## config.mk

```make
export PLATFORM = ihp-sg13g2
export DESIGN_NAME = mmio_io_bridge
export DESIGN_NICKNAME = d
export VERILOG_FILES = /design/src/rtl/mmio_io_bridge.sv
export SDC_FILE = /design/constraint.sdc
export NUM_CORES = 1
export LEC_CHECK = 0
export BUFFER_PORTS_ARGS = -buffer_cell sg13g2_buf_2
export CAP_MARGIN = 20
export CORE_ASPECT_RATIO = 0.5
export CORE_MARGIN = 25
export CORE_UTILIZATION = 56
export CTS_CLUSTER_SIZE = 4
export DETAILED_ROUTE_END_ITERATION = 10
export PLACE_DENSITY = 0.82
export SYNTH_ARGS = -nofsm -noshare
export SYNTH_HDL_FRONTEND = slang
export SYNTH_SLANG_ARGS = --single-unit
```

## constraint.sdc

```tcl
create_clock -name clk -period 1.45 [get_ports clk]
set_input_delay 0.145 -clock clk [delete_from_list [all_inputs] [get_ports clk]]
set_output_delay 0.145 -clock clk [all_outputs]
set_load 0.1 [all_outputs]
```

## src/rtl/mmio_io_bridge.sv

```systemverilog
// Bridges a streaming producer/consumer pair onto the CPU's memory-mapped I/O words.
// The input side is a FIFO that the CPU pops by a snooped write; the output side captures on rising output_ready.
module mmio_io_bridge #(
  parameter int unsigned IN_DEPTH  = 4,
  parameter int unsigned OUT_DEPTH = 4,
  parameter logic [11:0] MMIO_BASE = 12'h800
) (
  input  logic        clk,
  input  logic        rst_n,
  input  logic [11:0] bus_addr,
  input  logic [31:0] bus_data,
  input  logic        bus_wr_en,
  input  logic [31:0] ext_in_data,
  input  logic        ext_in_valid,
  output logic        ext_in_ready,
  output logic [31:0] input_data,
  output logic [31:0] input_ready,
  input  logic [31:0] output_data,
  input  logic [31:0] output_ready,
  output logic [31:0] ext_out_data,
  output logic        ext_out_valid,
  input  logic        ext_out_ready,
  output logic        out_drop
);

  localparam int unsigned DW  = 32;
  localparam int unsigned IAW = $clog2(IN_DEPTH);
  localparam int unsigned OAW = $clog2(OUT_DEPTH);
  localparam int unsigned IPW = IAW + 1;
  localparam int unsigned OPW = OAW + 1;
  localparam logic [11:0] POP_ADDR = MMIO_BASE + 12'd4;

  // Input FIFO
  logic [DW-1:0]  in_mem [IN_DEPTH];
  logic [IAW:0]   in_wr_ptr, in_rd_ptr, in_wr_nxt, in_rd_nxt;
  logic           in_empty, in_full_nxt, in_push, in_pop;

  assign in_empty = (in_wr_ptr == in_rd_ptr);
  assign in_push  = ext_in_valid & ext_in_ready;
  assign in_pop   = bus_wr_en && (bus_addr == POP_ADDR) && !bus_data[0] && !in_empty;
  assign in_wr_nxt = in_wr_ptr + IPW'(in_push);
  assign in_rd_nxt = in_rd_ptr + IPW'(in_pop);
  assign in_full_nxt = (in_wr_nxt[IAW] != in_rd_nxt[IAW]) &&
                       (in_wr_nxt[IAW-1:0] == in_rd_nxt[IAW-1:0]);

  // Ready reflects post-edge occupancy, so a pop only re-opens it one edge later
  always_ff @(posedge clk) begin
    if (!rst_n) begin
      in_wr_ptr    <= '0;
      in_rd_ptr    <= '0;
      ext_in_ready <= 1'b0;
    end else begin
      in_wr_ptr    <= in_wr_nxt;
      in_rd_ptr    <= in_rd_nxt;
      ext_in_ready <= !in_full_nxt;
    end
  end

  always_ff @(posedge clk) begin
    if (rst_n && in_push) begin
      in_mem[in_wr_ptr[IAW-1:0]] <= ext_in_data;
    end
  end

  assign input_data  = in_empty ? '0 : in_mem[in_rd_ptr[IAW-1:0]];
  assign input_ready = {{(DW-1){1'b0}}, !in_empty};

  // Output FIFO
  logic [DW-1:0]  out_mem [OUT_DEPTH];
  logic [OAW:0]   out_wr_ptr, out_rd_ptr;
  logic           out_empty, out_full, out_push, out_pop, capture, prev_rdy;

  assign out_empty = (out_wr_ptr == out_rd_ptr);
  assign out_full  = (out_wr_ptr[OAW] != out_rd_ptr[OAW]) &&
                     (out_wr_ptr[OAW-1:0] == out_rd_ptr[OAW-1:0]);
  assign out_pop   = ext_out_valid & ext_out_ready;
  assign capture   = output_ready[0] & !prev_rdy;
  // A same-edge drain frees the slot the capture lands in
  assign out_push  = capture & (!out_full | out_pop);

  always_ff @(posedge clk) begin
    if (!rst_n) begin
      out_wr_ptr <= '0;
      out_rd_ptr <= '0;
      prev_rdy   <= 1'b1;
      out_drop   <= 1'b0;
    end else begin
      out_wr_ptr <= out_wr_ptr + OPW'(out_push);
      out_rd_ptr <= out_rd_ptr + OPW'(out_pop);
      prev_rdy   <= output_ready[0];
      out_drop   <= out_drop | (capture & out_full & !out_pop);
    end
  end

  always_ff @(posedge clk) begin
    if (rst_n && out_push) begin
      out_mem[out_wr_ptr[OAW-1:0]] <= output_data;
    end
  end

  assign ext_out_valid = !out_empty;
  assign ext_out_data  = out_empty ? '0 : out_mem[out_rd_ptr[OAW-1:0]];

  logic unused_bits;
  assign unused_bits = ^{output_ready[31:1], bus_data[31:1]};

endmodule

```

# Yosys cells after proc, flatten, opt, wreduce, memory -nomap -nowiden
# Memories as Yosys holds them, arrays and structs flattened. A register that Yosys moved wholly into a read port is not among the register bits.
# Cells that the tools add are included.
# W data, S select, Z words.
# totals
reg_bits,15
ramBits,256
output_inout_bits,99
mem_count,2
# classes
addsub,4
n_eq_ne,7
n_bitwise,8
mux,8
reduce_logical,14
# memory_table
memory,depth,width,read_ports,rd_ports_with_merged_regs,wr,line_no,rtl
in_mem,4,32,1,1,1,34,logic [DW-1:0] in_mem [IN_DEPTH];
out_mem,4,32,1,1,1,69,logic [DW-1:0] out_mem [OUT_DEPTH];
# op_table
cell,n
$mux W32,2
$add A3 B1 Y3,4
$eq A12 B12 Y1 const B,1
$logic_and A1 B1 Y1,7
$logic_not A1 Y1,7
$and A1 B1 Y1,6
$eq A3 B3 Y1,2
$eq A2 B2 Y1,2
$mux W1,4
$mux W2,2
$ne A1 B1 Y1,2
$or A1 B1 Y1,2

# Longest topological paths before layout
# Gate-level depths: netlist of the first run.
# logic_depth
depth_word,8
ltp_mapped,9
ltp_nobuf,6

# Least setup slack after synthesis of the first run
# Ideal clock, no wire load.
# synth_path
path_kind,flip-flop to output port
start,register out_rd_ptr[0]
end,output ext_out_data[22]
path_stages_with_launch,8
required_ns,1.305
path_slack_ns,-0.206
arrival_ns,1.511
path_cell_list,dfrbpq_1 -> buf_16 -> xor2_1 -> nor2_1 -> nand2_1 -> buf_1 -> buf_1 -> and2_1
# synth_between
elab_chain_cells,2
# synth_rtl
element,line_no,rtl
start: declaration,70,"logic [OAW:0] out_wr_ptr, out_rd_ptr;"
start signal: assignment,89,out_rd_ptr <= out_rd_ptr + OPW'(out_pop);
$eq A3 B3 Y1,73,assign out_empty = (out_wr_ptr == out_rd_ptr);
$mux W32,102,assign ext_out_data = out_empty ? '0 : out_mem[out_rd_ptr[OAW-1:0]];
end: declaration,20,"output logic [31:0] ext_out_data,"
# No other way between the ends.

# Final worst setup path of the first run
# layout_path
start,register out_rd_ptr[0]
end,memory out_mem[3][14]
# layout_between
elab_chain_cells,8
word_cells_on_any_way,11
cone_classes,2 x eq/ne; 2 x mux; 3 x bitwise; 4 x reduce/logical
# layout_rtl
element,line_no,rtl
$eq A3 B3 Y1 / $eq A2 B2 Y1 (equally long branches),"73, 75",
$logic_not A1 Y1 / $logic_and A1 B1 Y1 (equally long branches),"101, 74",
$and A1 B1 Y1 / $logic_not A1 Y1 (equally long branches),"76, 79",
$or A1 B1 Y1 (*),79,assign out_push = capture & (!out_full | out_pop);
$and A1 B1 Y1 (*),79,
$logic_and A1 B1 Y1 (*),96,if (rst_n && out_push) begin
$mux W1 (*),96,
$mux W1 (not written as such) (*),97,out_mem[out_wr_ptr[OAW-1:0]] <= output_data;
end: declaration,69,
# Mark *: on every way between the ends. The rest lies on a longest branch, timed or not.

==> key figures, run 1 <==
Outcome
  • Status: finished, violations left
  • Failing checks: max-fanout violations, negative setup slack

STA
  • TNS Setup: -0.0112 ns
  • Top achievable clock speed: 685 MHz
  • Final setup viols: 2
  • Worst-margin pin slew: 0.300 ns
  • Layout Skew: 0.00961 ns
  • Final worst-path cycle share: 101%
  • Max-fanout violation count: 1
  • Unrepaired setup endpoints after global routing: yes
  • Tmin final: 1.46 ns
  • Max_slew headroom: 88.0%
  • Post-route setup slack: -0.0102 ns
  • Final Hold Fails: 0
  • Final slew viol count: 0

Yosys
  • Largest area contributor in the netlist: dfrbpq_1
  • Simple-Gate Fraction of Synth Area: 5.17%
  • Post-Syn Area per Cell: 27.3 sq um
  • Synth area leaders: dfrbpq_1, mux2_1, mux4_1
  • Yosys top cell area share: 58.4%
  • Sequential share of the synthesized area: 58.4%
  • #FFs+latches synth: 271
  • Largest family of logic cells by synthesized area: multiplexers
  • Compound-cell area share of the yosys netlist: 0.104%
  • Mux cell area share after synthesis: 31.2%
  • Synth cell types: 32
  • YS warnings: 1
  • Synthesized area: 0.0227 sq mm
  • XOR/XNOR Fraction of Synth Area: 1.34%
  • Syn Inst Count: 834

CTS
  • Root buffer cell: buf_16
  • Clk sink count: 271
  • CTS buffer count: 85
  • Clock-pin transition on the worst setup and hold timing paths: 0.02 ns
  • Max H-tree Level: 4
  • Clock Latency Late Sink: 0.32 ns
  • Hold-fix buffers, CTS: 0
  • Deepest clock path buffer count: 3
  • Clock tree from TritonCTS: done

Power and ir drop
  • Total chip power: 30.7 mW
  • Peak VDD IR: 15.1 mV
  • Leakage power: 792 nW
  • Switching power: 6.46 mW
  • Seq pwr share: 40.8%
  • Combinational Power Share: 15.9%
  • Int Pwr: 24.2 mW
  • Clk network pwr share: 43.3%
  • Sw Share: 21.0%
  • Power per cell area: 890 mW/mm^2

Route
  • TritonRoute pass-1 iters: 4
  • Routed Antenna Nets: 0
  • Via count: 8,936
  • Metal4 wire len: 2.53 mm
  • Residual DRC count: 0
  • Metal2 WL: 35.1 mm
  • WL Metal3: 20.6 mm
  • DRT iter0 DRCs: 625
  • Wirelength, routed: 58.3 mm
  • Per-cell routed wire length: 40.6 um
  • Via density: 6.23

Die
  • Die Ht: 193 um
  • Initial Util: 57.2%
  • IO Pins: 244
  • Core ar.: 0.0397 sq mm
  • Chip width: 335 um
  • DIE AREA: 0.0645 sq mm
  • Rows: 37
  • TAP cells: 0

Min path
  • Hold WC Path Type: in -> reg
  • Hold path depth: 2
  • Hold Startpoint: ext_in_data[2]
  • WHS Endpoint: in_mem[2][2]

Setup path
  • CP peak stage delay: 0.19 ns
  • Startpoint Class: flip-flop
  • Critical path required time: 1.64 ns
  • Crit-path cells: xor2_1 -> buf_1 -> nor4_2 -> nor2b_2 -> buf_1 -> nand4_1 -> buf_4 -> buf_2 -> mux2_1
  • WS Path Type: reg -> reg
  • Reg2reg path depth: 9
  • Most used cell, CP: buf_1
  • Crit Path Max Fanout: 8
  • Crit-path slowest cell: dfrbpq_2
  • Crit path capture type: flip-flop
  • Worst Path Arrival: 1.65 ns
  • Worst R2R Start: out_rd_ptr[0]
  • R2R Path End: out_mem[3][14]
  • Reg2reg setup slack: -0.01 ns

Global routing
  • First-pass GRT wire length: 78.1 mm
  • Largest net degree at the start of global routing: 17
  • Initial antenna violation count: 0
  • Vias in the first global route: 9,260
  • GRT Util Overall: 10.7%
  • Aggregate global routing overflow: 0

Cells and area
  • Layout cell share with drive strength beyond 1: 28.4%
  • Fillcell total: 927
  • Number of nets in the layout: 1,565
  • Leading cell type in the layout, fill and taps excluded: tiehi
  • Most frequent cells in the layout: tiehi, dfrbpq_1, mux2_1
  • Non-Filler Instances: 1,434
  • Layout Utilization: 86.8%
  • P&R area growth vs syn: 51.6%
  • N_diodes: 0

Placed design
  • Worst slack, placed: -0.154 ns
  • Final Wtd Congestion: 0.504
  • Post-Place Cells: 1,296
  • Port bufs: 150
  • Post-detail-place hpwl: 31.6 mm

Run
  • Maxcap violations: 0
## cells by family after synthesis
kind of cell | after synthesis
other | 2
AND/OR/NAND/NOR | 126
multiplexers | 321
XOR/XNOR | 21
buffers and inverters | 91
AO/OA/AOI/OAI | 2
flip-flops | 271
## metrics by stage
stage          cell area (sq um)  hold WS [ns]
6_report                   34500        0.0473
5_1_grt                    34500        0.0113
4_1_cts                    33900       0.00615
3_5_place_dp               28800         0.284
3_3_place_gp               28800         0.281
2_1_floorplan              24900         0.248
## worst max-delay path by stage
| stage | from | endpoint | slack [ns] | cells past startpoint |
|---|---|---|---|---|
| CTS | out_rd_ptr[1] | out_mem[1][17] | -0.03 | 8 |
| detailed placement | out_rd_ptr[1] | out_mem[3][23] | -0.15 | 6 |
| global route | out_wr_ptr[2] | ext_out_data[27] | -0.1 | 7 |
| floorplan | out_rd_ptr[0] | ext_out_data[10] | 0.07 | 4 |
| finish | out_rd_ptr[0] | out_mem[3][14] | -0.01 | 9 |
| global placement | output_ready[0] | out_mem[2][2] | -0.13 | 8 |
## repair_timing
| action | 4_1_cts | 5_1_grt |
|---|---|---|
| setup endpoints to repair | 158 | 126 |
| resized for setup | 121 | 47 |
| pin swaps | 10 | 13 |
| setup buffers | 16 | 25 |
## worst max-delay path, delay by kind of cell (launching register included)
kind,cells,cell delay (ns)
flip-flops,1,0.19
AND/OR/NAND/NOR,3,0.33
multiplexers,1,0.15
buffers and inverters,4,0.52
XOR/XNOR,1,0.13
## power by group through the flow
stage	Clock, mW	Combinational (mW)	Sequential [mW]
after detailed placement	0	4.31	12.5
after CTS	13.1	4.57	12.4
after global placement	0	4.25	12.4
after floorplan	0	2.74	12.3
after global routing	13.6	5.06	12.6
final	13.3	4.88	12.5
## Yosys cell counts (all sizes together)
master / count
and2: 72
nand4: 5
xnor2: 12
nor2b: 8
nor3: 4
mux4: 64
mux2: 257
xor2: 9
nand2: 13
nand3: 3
nand2b: 2
or2: 2
inv: 3
or3: 1
and3: 1
a221oi: 1
nor4: 3
nand3b: 5
a21oi: 1
tielo: 1
dfrbpq: 271
buf: 88
nor2: 7
tiehi: 1
## per-layer routing
layer / share of wire (%) / track usage, %
Metal5: 0.012 / 0
Metal4: 4.3 / 0.344
Metal3: 35 / 14.1
Metal2: 60 / 30.5
## area by class of cell
class	count	area (sq um)	share of cell area (%)
clock buffer	100	4420	12.8
clock inverter	1	5.44	0.0158
inverter	3	21.8	0.0631
multi-input combinational	470	8740	25.3
sequential	271	13300	38.5
tie	302	2190	6.35
timing repair buffer	287	5830	16.9
## state kept, by name, summed over array words and instances, names as in the netlist
register and flops:
ext_in_ready 1, in_mem 128, in_rd_ptr 3, in_wr_ptr 3, out_drop 1, out_mem 128
out_rd_ptr 3, out_wr_ptr 3, prev_rdy 1
Power figures use the tool's default switching activity.
==> run 2: changes to the inputs <==
--- a/config.mk
+++ b/config.mk
@@ -10,6 +10,7 @@
 export CORE_ASPECT_RATIO = 0.5
 export CORE_MARGIN = 25
 export CORE_UTILIZATION = 56
+export CTS_CLUSTER_DIAMETER = 30
 export CTS_CLUSTER_SIZE = 4
 export DETAILED_ROUTE_END_ITERATION = 10
 export PLACE_DENSITY = 0.82
==> constraint.sdc (replaced) <==
create_clock -name clk -period 1.45 [get_ports clk]
set_input_delay 0.145 -clock clk [delete_from_list [all_inputs] [get_ports clk]]
set_output_delay 0.145 -clock clk [all_outputs]
set_load 0.01 [all_outputs]
==> key figures, run 2 (synthesized netlist as in run 1, its figures left out) <==
Route
  • Via count: 7,627
  • Highest metal used: Metal5
  • Wirelength, routed: 42.3 mm
  • Via density: 5.42
  • Metal2 WL: 25.7 mm
  • Residual DRC count: 0
  • DRT iter0 DRCs: 338
  • Metal4 wire len: 234 um
  • WL Metal3: 16.4 mm
  • Per-cell routed wire length: 30.1 um
  • Routed Antenna Nets: 0
  • TritonRoute pass-1 iters: 4

Min path
  • Hold path depth: 2
  • Hold WC Path Type: in -> reg
  • Hold Startpoint: ext_in_data[20]
  • WHS Endpoint: in_mem[2][20]

Cells and area
  • Most frequent cells in the layout: tiehi, dfrbpq_1, mux2_1
  • N_diodes: 0
  • Leading cell type in the layout, fill and taps excluded: tiehi
  • Layout cell share with drive strength beyond 1: 23.7%
  • P&R area growth vs syn: 37.3%
  • Number of nets in the layout: 1,537
  • Post-route cell area: 0.0312 sq mm
  • Layout Utilization: 78.6%

STA
  • Tmin final: 1.38 ns
  • Final worst-path cycle share: 95.3%
  • Unrepaired setup endpoints after global routing: yes
  • Final setup viols: 0
  • TNS Setup: 0 ns
  • Worst-margin pin slew: 0.294 ns
  • Top achievable clock speed: 724 MHz
  • Layout Skew: 0.00481 ns
  • Final Hold Fails: 0
  • Post-route setup slack: 0.0689 ns
  • Max-fanout violation count: 1
  • Final slew viol count: 0
  • Max_slew headroom: 88.3%

Setup path
  • Startpoint Class: flip-flop
  • Worst Path Arrival: 1.24 ns
  • WS Path Type: reg -> out
  • Crit path capture type: primary output
  • Reg2reg setup slack: 0.08 ns
  • Crit Path Max Fanout: 8
  • Critical path required time: 1.31 ns
  • R2R Path End: out_mem[0][5]
  • Reg2reg path depth: 9
  • Worst R2R Start: out_rd_ptr[0]

CTS
  • Deepest clock path buffer count: 3
  • Max H-tree Level: 4
  • Clock Latency Late Sink: 0.31 ns
  • Clock-pin transition on the worst setup and hold timing paths: 0.02 ns
  • Root buffer cell: buf_16
  • Clock tree from TritonCTS: done
  • Clk sink count: 271
  • CTS buffer count: 87

Power and ir drop
  • Total chip power: 27.8 mW
  • Leakage power: 846 nW
  • Peak VDD IR: 21.0 mV
  • Power per cell area: 890 mW/mm^2

Global routing
  • Vias in the first global route: 8,720
  • Aggregate global routing overflow: 0
  • GRT Util Overall: 8.56%
  • Initial antenna violation count: 0
  • First-pass GRT wire length: 64.8 mm
  • Largest net degree at the start of global routing: 17

Placed design
  • Placed instance area: 0.0263 sq mm
  • Final Wtd Congestion: 0.516
  • Post-detail-place hpwl: 30.6 mm
  • Worst slack, placed: 0.0205 ns
  • Port bufs: 150

Run
  • Maxcap violations: 0

Die
  • Chip width: 335 um
  • DIE AREA: 0.0645 sq mm
  • Initial Util: 57.2%
  • TAP cells: 0
  • Die Ht: 193 um
  • IO Pins: 244
  • Rows: 37
  • Core ar.: 0.0397 sq mm

Outcome
  • Failing checks: max-fanout violations
  • Status: finished, violations left
run 2: cell types whose count changed in the layout (fill, tap and decap cells not counted), moves of 4 or more:
cell    before  now
and2_1      13   72
and2_2      59    0
buf_1       60   38
buf_16     172   98
buf_2      104  178
buf_4       15   23
buf_8       36   16
inv_1        3    7
run 2: worst max-delay path by stage:
stage | cells after the start | start | slack (ns) | to
floorplan | 8 | out_rd_ptr[0] | 0.13 | out_mem[0][10]
global placement | 5 | out_rd_ptr[0] | 0.05 | ext_out_data[26]
detailed placement | 5 | out_rd_ptr[0] | 0.02 | ext_out_data[26]
CTS | 5 | out_rd_ptr[0] | -0.005 | ext_out_data[5]
global route | 5 | out_rd_ptr[0] | -0.007 | ext_out_data[5]
finish | 5 | out_rd_ptr[0] | 0.07 | ext_out_data[5]
run 2: layer usage:
metal,vias to the layer above,GRT usage (%)
Metal5,-,0
Metal4,2,0
Metal3,51,12.4
Metal2,3477,23.1
Metal1,4097,-
run 2: repair_timing:
action,4_1_cts,5_1_grt
pin swaps,6,11
hold buffers,1,0
endpoints found under the hold margin,1,0
setup endpoints to repair,61,155
resized for setup,39,36
setup buffers,5,10
run 2: cell type report:
cell class | instances | area (sq um)
inverters | 3 | 21.8
multi-input cells | 470 | 8610
clock inverters | 7 | 41.7
fillers | 1356 | 8520
clock buffers | 97 | 4400
tie cells | 302 | 2190
flip-flops and latches | 271 | 13300
repair buffers | 257 | 2660
run 2: worst max-delay path, cell delays in order (launching register included):
cell and delay (ns):
dfrbpq_2 0.19, buf_4 0.16, buf_4 0.15, mux4_1 0.25
and2_1 0.09, buf_2 0.09
run 2: report_power, final:
group	switching, mW	total [mW]	internal, mW
combinational	0.882	2.43	1.55
sequential	0.465	12.4	11.9
clock	3.26	12.9	9.68
total	4.61	27.8	23.2
run 2: stage by stage:
step / hold WS (ns) / instances
finish: 0.0549 / 1407
global route: 0.0121 / 1407
CTS: 0.0128 / 1399
detailed placement: 0.278 / 1289
global placement: 0.280 / 1289
floorplan: 0.248 / 1134
==> run 3: changes to the inputs <==
--- a/config.mk
+++ b/config.mk
@@ -14,6 +14,7 @@
 export CTS_CLUSTER_SIZE = 4
 export DETAILED_ROUTE_END_ITERATION = 10
 export PLACE_DENSITY = 0.82
+export RECOVER_POWER = 50
 export SYNTH_ARGS = -nofsm -noshare
 export SYNTH_HDL_FRONTEND = slang
 export SYNTH_SLANG_ARGS = --single-unit
==> key figures, run 3 (synthesized netlist as in run 1, its figures left out) <==
STA
  • Post-route setup slack: 0.0637 ns
  • Max_slew headroom: 88.2%
  • Tmin final: 1.39 ns
  • Max-fanout violation count: 1
  • Unrepaired setup endpoints after global routing: yes
  • Top achievable clock speed: 721 MHz
  • Final Hold Fails: 0
  • Final worst-path cycle share: 95.6%
  • Final setup viols: 0
  • Worst-margin pin slew: 0.296 ns
  • Layout Skew: 0.00469 ns
  • Final slew viol count: 0

Global routing
  • Largest net degree at the start of global routing: 17
  • GRT Util Overall: 8.56%
  • First-pass GRT wire length: 64.8 mm
  • Vias in the first global route: 8,720
  • Aggregate global routing overflow: 0
  • Initial antenna violation count: 0

Setup path
  • Crit Path Max Fanout: 8
  • WP buf/inv: 4
  • Startpoint Class: flip-flop
  • Worst Path Arrival: 1.57 ns
  • Critical path's top delay family: buffers and inverters
  • Most used cell, CP: buf_1
  • Critical path required time: 1.63 ns
  • Crit-path slowest cell: dfrbpq_1
  • Crit path capture type: flip-flop
  • Crit-path cells: xnor2_1 -> buf_1 -> nor4_2 -> nor2b_2 -> nand4_1 -> buf_1 -> buf_8 -> buf_2 -> mux2_1
  • CP peak stage delay: 0.19 ns
  • WS Path Type: reg -> reg

Power and ir drop
  • Sw Share: 16.6%
  • Clk network pwr share: 46.6%
  • Int Pwr: 23.2 mW
  • Peak VDD IR: 20.9 mV
  • Seq pwr share: 44.7%
  • Total chip power: 27.8 mW
  • Combinational Power Share: 8.7%
  • Leakage power: 845 nW
  • Power per cell area: 890 mW/mm^2
  • Switching power: 4.61 mW

Outcome
  • Status: finished, violations left
  • Failing checks: max-fanout violations

CTS
  • Clock-pin transition on the worst setup and hold timing paths: 0.02 ns
  • Clock Latency Late Sink: 0.31 ns
  • CTS buffer count: 87
  • Clock tree from TritonCTS: done
  • Deepest clock path buffer count: 3
  • Root buffer cell: buf_16
  • Max H-tree Level: 4
  • Clk sink count: 271

Cells and area
  • Leading cell type in the layout, fill and taps excluded: tiehi
  • Most frequent cells in the layout: tiehi, dfrbpq_1, mux2_1
  • Layout cell share with drive strength beyond 1: 23.1%
  • Number of nets in the layout: 1,537
  • P&R area growth vs syn: 37.2%
  • Layout Utilization: 78.5%
  • N_diodes: 0

Die
  • Die Ht: 193 um
  • Core ar.: 0.0397 sq mm
  • TAP cells: 0
  • IO Pins: 244
  • Chip width: 335 um
  • Rows: 37
  • Initial Util: 57.2%
  • DIE AREA: 0.0645 sq mm

Placed design
  • Worst slack, placed: 0.0205 ns
  • Post-detail-place hpwl: 30.6 mm
  • Port bufs: 150
  • Final Wtd Congestion: 0.516

Route
  • Metal4 wire len: 220 um
  • Routed Antenna Nets: 0
  • DRT iter0 DRCs: 346
  • Via count: 7,637
  • TritonRoute pass-1 iters: 4
  • Metal2 WL: 25.7 mm
  • Wirelength, routed: 42.3 mm
  • WL Metal3: 16.4 mm
  • Per-cell routed wire length: 30.1 um
  • Via density: 5.43
  • Residual DRC count: 0

Min path
  • Hold WC Path Type: in -> reg

Run
  • Maxcap violations: 0
[run 3: cell count changes in the layout (fill, tap and decap cells not counted)]
cell,change
buf_1,+9
buf_2,-8
buf_4,-1
[run 3: through the flow]
stage	setup TNS, ns	instance area (sq um)	hold WS (ns)	cells
after floorplan	0	24900	0.248	1134
after global placement	0	26300	0.280	1289
after detailed placement	0	26300	0.278	1289
after CTS	-0.00460	31000	0.0128	1399
after global routing	-0.0293	31200	0.0121	1407
final	0	31200	0.0542	1407
[run 3: path summary, 6_finish.rpt]
check	endpoint	start	slack (ns)	cells past startpoint
worst min-delay path	in_mem[2][20]	ext_in_data[20]	0.05	2
worst max-delay path	out_mem[3][27]	out_rd_ptr[2]	0.06	9
worst max register to register	out_mem[3][27]	out_rd_ptr[2]	0.06	9
worst min register to register	out_drop	out_drop	0.28	2
[run 3: repair_timing]
action / 4_1_cts / 5_1_grt
hold buffers: 1 / 0
resized for setup: 39 / 36
hold endpoints to repair: 1 / 0
setup buffers: 5 / 10
pin swaps: 6 / 11
endpoints found under the setup margin: 61 / 155
[run 3: area by class of cell]
| type | instances | area (sq um) |
|---|---|---|
| multi-input combinational | 470 | 8610 |
| clock buffer | 97 | 4400 |
| sequential | 271 | 13300 |
| clock inverter | 7 | 41.7 |
| fill | 1363 | 8540 |
| timing repair buffer | 257 | 2640 |
| inverter | 3 | 21.8 |
| tie | 302 | 2190 |
[run 3: metal layers]
metal   GRT usage [%]  up-vias  part of all wire (%)
Metal4              0        0                  0.52
Metal5              0        -                     0
Metal2           23.1     3489                    61
Metal1              -     4099                     -
Metal3           12.4       49                    39
[run 3: power by group through the flow]
stage          logic (mW)  registers [mW]  clock network (mW)
2_1_floorplan        1.72            12.3                   0
3_3_place_gp         2.25            12.4                   0
3_5_place_dp         2.30            12.5                   0
4_1_cts              2.39            12.4                13.0
5_1_grt              2.64            12.5                13.4
6_report             2.43            12.4                12.9
